==> src/rtl/int_sequencer_pkg.sv <==
// Shared definitions for the interrupt entry / RTI return sequencer:
// state encodings, default vector and drain length, and a small helper.
package int_sequencer_pkg;

  localparam logic [31:0] INT_VECTOR_DEFAULT   = 32'h0000_0000;
  localparam int unsigned DRAIN_CYCLES_DEFAULT = 3;

  typedef enum logic [3:0] {
    S_IDLE       = 4'd0,
    S_I_DRAIN    = 4'd1,
    S_PUSH_PC_HI = 4'd2,
    S_PUSH_PC_LO = 4'd3,
    S_PUSH_CCR   = 4'd4,
    S_VECTOR     = 4'd5,
    S_R_DRAIN    = 4'd6,
    S_POP_CCR    = 4'd7,
    S_POP_PC_LO  = 4'd8,
    S_POP_PC_HI  = 4'd9,
    S_RESUME     = 4'd10
  } seq_state_t;

  // The drain counter counts down to zero, so a drain of N cycles starts at N-1.
  function automatic logic [3:0] drain_init(input int unsigned cycles);
    return 4'(cycles - 1);
  endfunction

endpackage

==> src/rtl/int_sequencer_edge_latch.sv <==
// Rising-edge detector for the external interrupt line plus a sticky
// pending flag, so that an interrupt raised while the sequencer is busy
// is remembered and serviced once it returns to IDLE.
module int_edge_latch (
  input  logic clk,
  input  logic RESET,
  input  logic int_req,
  input  logic clear,
  output logic int_edge,
  output logic pending
);

  logic int_req_q;

  assign int_edge = int_req & ~int_req_q;

  // Track the previous line level; clear wins over a coincident edge because
  // clear means the sequencer is already starting service for that edge.
  always_ff @(posedge clk) begin
    if (RESET) begin
      int_req_q <= 1'b0;
      pending   <= 1'b0;
    end else begin
      int_req_q <= int_req;
      if (clear) begin
        pending <= 1'b0;
      end else if (int_edge) begin
        pending <= 1'b1;
      end
    end
  end

endmodule

==> src/rtl/int_sequencer.sv <==
// Interrupt entry / RTI return sequencer. Stalls and flushes the front end,
// drains the pipeline, then pushes PC and CCR (entry) or pops them back
// (return) through the memory-stage stack port. All outputs are decoded
// from registered state only.
module int_sequencer
  import int_sequencer_pkg::*;
#(
  parameter logic [31:0] INT_VECTOR   = INT_VECTOR_DEFAULT,
  parameter int unsigned DRAIN_CYCLES = DRAIN_CYCLES_DEFAULT
) (
  input  logic        clk,
  input  logic        RESET,
  input  logic        int_req,
  input  logic        rti_req,
  input  logic [31:0] resume_pc,
  input  logic [2:0]  ccr,
  input  logic        stack_ack,
  input  logic [15:0] pop_data,
  output logic        stall_fetch,
  output logic        flush_fd,
  output logic        push_req,
  output logic        pop_req,
  output logic [15:0] push_data,
  output logic        pc_load,
  output logic [31:0] pc_load_value,
  output logic        ccr_load,
  output logic [2:0]  ccr_restore,
  output logic        int_ack,
  output logic        busy
);

  localparam logic [3:0] DRAIN_INIT = drain_init(DRAIN_CYCLES);

  seq_state_t  state;
  seq_state_t  state_next;
  logic [3:0]  drain_cnt;
  logic [31:0] saved_pc;
  logic [2:0]  saved_ccr;
  logic [2:0]  popped_ccr;
  logic [15:0] popped_lo;
  logic [15:0] popped_hi;
  logic        int_edge;
  logic        pending;
  logic        start_int;

  // RTI has priority in IDLE; a coincident edge is left pending by the latch.
  assign start_int = (state == S_IDLE) && !rti_req && (int_edge || pending);

  int_edge_latch u_edge_latch (
    .clk      (clk),
    .RESET    (RESET),
    .int_req  (int_req),
    .clear    (start_int),
    .int_edge (int_edge),
    .pending  (pending)
  );

  // State register.
  always_ff @(posedge clk) begin
    if (RESET) begin
      state <= S_IDLE;
    end else begin
      state <= state_next;
    end
  end

  // Next-state selection and Moore output decode.
  always_comb begin
    state_next    = state;
    stall_fetch   = 1'b0;
    flush_fd      = 1'b0;
    busy          = 1'b0;
    push_req      = 1'b0;
    pop_req       = 1'b0;
    push_data     = 16'h0000;
    pc_load       = 1'b0;
    pc_load_value = 32'h0000_0000;
    ccr_load      = 1'b0;
    ccr_restore   = 3'b000;
    int_ack       = 1'b0;

    if (state != S_IDLE) begin
      stall_fetch = 1'b1;
      flush_fd    = 1'b1;
      busy        = 1'b1;
    end

    case (state)
      S_IDLE: begin
        if (rti_req) begin
          state_next = S_R_DRAIN;
        end else if (int_edge || pending) begin
          state_next = S_I_DRAIN;
        end
      end
      S_I_DRAIN: begin
        if (drain_cnt == 4'd0) begin
          state_next = S_PUSH_PC_HI;
        end
      end
      S_PUSH_PC_HI: begin
        push_req  = 1'b1;
        push_data = saved_pc[31:16];
        if (stack_ack) begin
          state_next = S_PUSH_PC_LO;
        end
      end
      S_PUSH_PC_LO: begin
        push_req  = 1'b1;
        push_data = saved_pc[15:0];
        if (stack_ack) begin
          state_next = S_PUSH_CCR;
        end
      end
      S_PUSH_CCR: begin
        push_req  = 1'b1;
        push_data = {13'b0, saved_ccr};
        if (stack_ack) begin
          state_next = S_VECTOR;
        end
      end
      S_VECTOR: begin
        pc_load       = 1'b1;
        pc_load_value = INT_VECTOR;
        int_ack       = 1'b1;
        state_next    = S_IDLE;
      end
      S_R_DRAIN: begin
        if (drain_cnt == 4'd0) begin
          state_next = S_POP_CCR;
        end
      end
      S_POP_CCR: begin
        pop_req = 1'b1;
        if (stack_ack) begin
          state_next = S_POP_PC_LO;
        end
      end
      S_POP_PC_LO: begin
        pop_req = 1'b1;
        if (stack_ack) begin
          state_next = S_POP_PC_HI;
        end
      end
      S_POP_PC_HI: begin
        pop_req = 1'b1;
        if (stack_ack) begin
          state_next = S_RESUME;
        end
      end
      S_RESUME: begin
        pc_load       = 1'b1;
        pc_load_value = {popped_hi, popped_lo};
        ccr_load      = 1'b1;
        ccr_restore   = popped_ccr;
        state_next    = S_IDLE;
      end
      default: begin
        state_next = S_IDLE;
      end
    endcase
  end

  // Drain counter: loaded when a sequence leaves IDLE, counts down while draining.
  always_ff @(posedge clk) begin
    if (RESET) begin
      drain_cnt <= 4'd0;
    end else if (state == S_IDLE && state_next != S_IDLE) begin
      drain_cnt <= DRAIN_INIT;
    end else if ((state == S_I_DRAIN || state == S_R_DRAIN) && drain_cnt != 4'd0) begin
      drain_cnt <= drain_cnt - 4'd1;
    end
  end

  // Context capture: resume PC/CCR at interrupt start, popped halves on each acked pop.
  always_ff @(posedge clk) begin
    if (RESET) begin
      saved_pc   <= 32'h0000_0000;
      saved_ccr  <= 3'b000;
      popped_ccr <= 3'b000;
      popped_lo  <= 16'h0000;
      popped_hi  <= 16'h0000;
    end else begin
      if (start_int) begin
        saved_pc  <= resume_pc;
        saved_ccr <= ccr;
      end
      if (stack_ack) begin
        case (state)
          S_POP_CCR:   popped_ccr <= pop_data[2:0];
          S_POP_PC_LO: popped_lo  <= pop_data;
          S_POP_PC_HI: popped_hi  <= pop_data;
          default: ;
        endcase
      end
    end
  end

endmodule

==> config.mk <==
export PLATFORM = asap7
export DESIGN_NAME = int_sequencer
export DESIGN_NICKNAME = d
export VERILOG_FILES = /design/src/rtl/int_sequencer_pkg.sv /design/src/rtl/int_sequencer_edge_latch.sv /design/src/rtl/int_sequencer.sv
export SDC_FILE = /design/constraint.sdc
export NUM_CORES = 1
export LEC_CHECK = 0
export BUFFER_PORTS_ARGS = -buffer_cell BUFx2_ASAP7_75t_R
export CORE_MARGIN = 1.5
export CORE_UTILIZATION = 54
export CORNER = TC
export CTS_BUF_LIST = BUFx4_ASAP7_75t_R BUFx8_ASAP7_75t_R BUFx16f_ASAP7_75t_R
export CTS_CLUSTER_SIZE = 25
export DETAILED_ROUTE_END_ITERATION = 8
export PLACE_DENSITY = 0.82
export SLEW_MARGIN = 20
export SYNTH_ARGS = -nofsm -noshare
export SYNTH_HDL_FRONTEND = slang
export SYNTH_SLANG_ARGS = --single-unit
==> constraint.sdc <==
# times in ps, capacitances in fF
create_clock -name clk -period 300 [get_ports clk]
set_input_delay 30 -clock clk [delete_from_list [all_inputs] [get_ports clk]]
set_output_delay 30 -clock clk [all_outputs]
set_load 0.5 [all_outputs]
==> impl_metrics.toml <==
[outcome]
status = "finished with violations"
failed_checks = "negative setup slack"

[floorplan]
io_pins = 115
die_area_um2 = 171
die_h_um = 13.1
core_area_um2 = 97.6
initial_core_util = 0.561
fp.dieW_um = 13.1
num_rows = 36

[worst_setup_path]
path_class = "reg -> out"
cp-start-kind = "flip-flop"
worstPathArrival_ps = 287
cp-end-kind = "primary output"
reg2reg_depth = 8
worstPathRequired_ps = 270
crit_fanout = 5

[grt]
grt_first_pass_wirelength_mm = 2.02
grt_max_degree = 40
grt.total_usage = 0.0917
overflow = 0
grt_pass1_vias = 4179

[worst_hold_path]
hold_path.class = "in -> reg"
holdPathStages = 3

[yosys]
ys_types = 35
netlist_area_um2 = 54.7
ys_async_sr_fraction = 0
ys_ff_latch = 80
syn_area_per_cell_um2 = 0.140
synthTopCellsByArea = "DFFHQNx1 (43%), OA211x2 (16%), NAND2x1 (12%)"
ys_top_cells_by_count = "DFFHQNx1 (80), NAND2x1 (76), OA211x2 (73)"
yosys.cell_count.top_type = "DFFHQNx1"
yosys_warnings = 1
syn-num-nets = 448
yosys.area.top_type = "DFFHQNx1"
syn_inst = 392
synthFlopType = "DFFHQNx1"
synth_top_area_share = 0.426
seq_area_frac_synth = 0.426

[detailed_routing]
routed_wl_mm = 1.29
drc = 0
vias_per_cell = 6.87
drtAntennaViolNets = 0
drtIter0Drc = 186
drtPass1Iterations = 4
wl_per_cell_um = 1.99
vias = 4456

[power_and_ir_drop]
p_per_area_nw_per_um2 = 11800
vdd_drop_max_v = 0.00387
leakage_nw = 76.2
p_total_uw = 883

[cts]
cts_tree = "done"
root_buffer = "BUFx4"
cts_buffer_depth = 2
clk_latency_ps = 63
h-tree-depth = 3
numCtsBuffers = 9
clock_sinks = 80
clk_pin_slew_ps = 25

[place]
place_congestion = 0.526
portBuffers = 114
dp_hpwl_um = 831
dp.cells = 559

[timing]
timing.fmax_mhz = 3150
clock_skew_ps = 4.19
worst_slack_ps = -17.1
hold_violations = 0
post-route-min-period_ps = 317
grt_setup_unrepaired = "yes"
drv_slew = 0
setup_viol = 48
period_share = 1.06
slew_headroom = 0.645
worst_pin_slew_ps = 114

[final_layout]
n_fill_cell = 439
drive_gt1_frac = 0.600
layout.cells.non_filler = 649
syn2layout_area_growth_pct = 36.1
antenna_cells = 0
fin_nets = 628

[job]
max-cap-violations = 0
## registers in the layout (all words and copies together) (netlist names)
signal	count
u_edge_latch.pending	1
u_edge_latch.int_req_q	1
state	4
popped_hi	16
popped_ccr	3
popped_lo	16
saved_ccr	3
saved_pc	32
drain_cnt	4
## cells in the final DEF, fill, tap and decap left out, types with 3 or more instances in the layout
master | synthesis | final
BUFx6f | 4 | 16
OAI21x1 | 3 | 3
OAI22x1 | 13 | 13
INVx1 | 8 | 6
BUFx3 | 9 | 60
AND4x1 | 3 | 3
AND2x2 | 6 | 4
AND2x4 | 2 | 4
OR3x1 | 3 | 3
NAND3x1 | 3 | 3
OA21x2 | 5 | 5
NAND2x1 | 76 | 74
BUFx12f | 0 | 4
BUFx4 | 0 | 10
DFFHQNx1 | 80 | 79
AND3x1 | 10 | 10
INVx3 | 1 | 5
NOR2x2 | 2 | 19
BUFx2 | 21 | 123
AO21x1 | 6 | 6
INVx2 | 3 | 3
NOR2x1 | 40 | 23
OA211x2 | 73 | 73
OA22x2 | 4 | 4
## worst paths after layout
check                            startpoint                           endpoint  slack [ps]
setup / recovery        state[1]$_SDFF_PP0_                  pc_load_value[26]         -17
hold reg to reg   drain_cnt[3]$_SDFFE_PP0P_          drain_cnt[3]$_SDFFE_PP0P_          64
setup reg to reg        state[0]$_SDFF_PP0_          drain_cnt[3]$_SDFFE_PP0P_           6
hold / removal                      int_req  u_edge_latch.int_req_q$_SDFF_PP0_           4
## worst max-delay path, stage by stage, from the launching register on
cell and delay (ps):
DFFHQNx1 64, BUFx3 27, OR4x2 53, BUFx6f 27, BUFx12f 22, NOR2x2 10, BUFx3 17
## kinds of logic after synthesis
| group | Yosys count | share of synthesized area |
|---|---|---|
| simple gates | 154 | 0.263 |
| compound gates | 108 | 0.237 |
| flops | 80 | 0.426 |
| buf+inv | 48 | 0.0682 |
| xor+xnor | 2 | 0.00586 |
## power by group
group          total [mW]  internal [mW]  switching (mW)  leakage [nW]
Clock               0.190         0.0780           0.112          1.84
Sequential          0.390          0.365          0.0255          17.7
Combinational       0.303          0.162           0.141          56.6
## layer usage
metal  up-vias  GRT usage  wire length, um
M7           -          0                0
M6           0          0                0
M5           2     0.0324               66
M4          75     0.0389              147
M3         330      0.174              615
M2        2320      0.203              462
M1        1729          -                -
## final cells by class
| cell class | instances | area (um^2) | area share |
|---|---|---|---|
| Clock buffer | 11 | 1.20 | 0.0161 |
| Sequential cell | 80 | 23.3 | 0.313 |
| Multi-Input combinational cell | 264 | 28.9 | 0.388 |
| Timing Repair Buffer | 205 | 17.8 | 0.239 |
| Tap cell | 72 | 2.10 | 0.0282 |
| Inverter | 12 | 0.714 | 0.00959 |
| Clock inverter | 5 | 0.379 | 0.00509 |
## repair_timing
item	CTS	global route
pin swaps	5	21
hold buffers	53	1
cloned	7	1
gates resized for setup	73	32
setup endpoints to repair	53	60
setup buffers	9	5
hold endpoints to repair	69	3
## stage by stage
stage | worst slack [ps] | util | TNS [ps] | instance area, um^2 | hold WS, ps
floorplan | 28.3 | - | 0 | 54.7 | 24.7
global placement | 18.3 | 0.655 | 0 | 64.0 | 51.5
detailed placement | 14.3 | 0.655 | 0 | 64.0 | 52.5
CTS | -13.8 | 0.748 | -553 | 73.1 | 0.547
global route | -26.4 | 0.763 | -1018 | 74.5 | 0.946
finish | -17.1 | 0.763 | -537 | 74.5 | 3.77
Note: power is estimated with default switching activity, not from simulation.
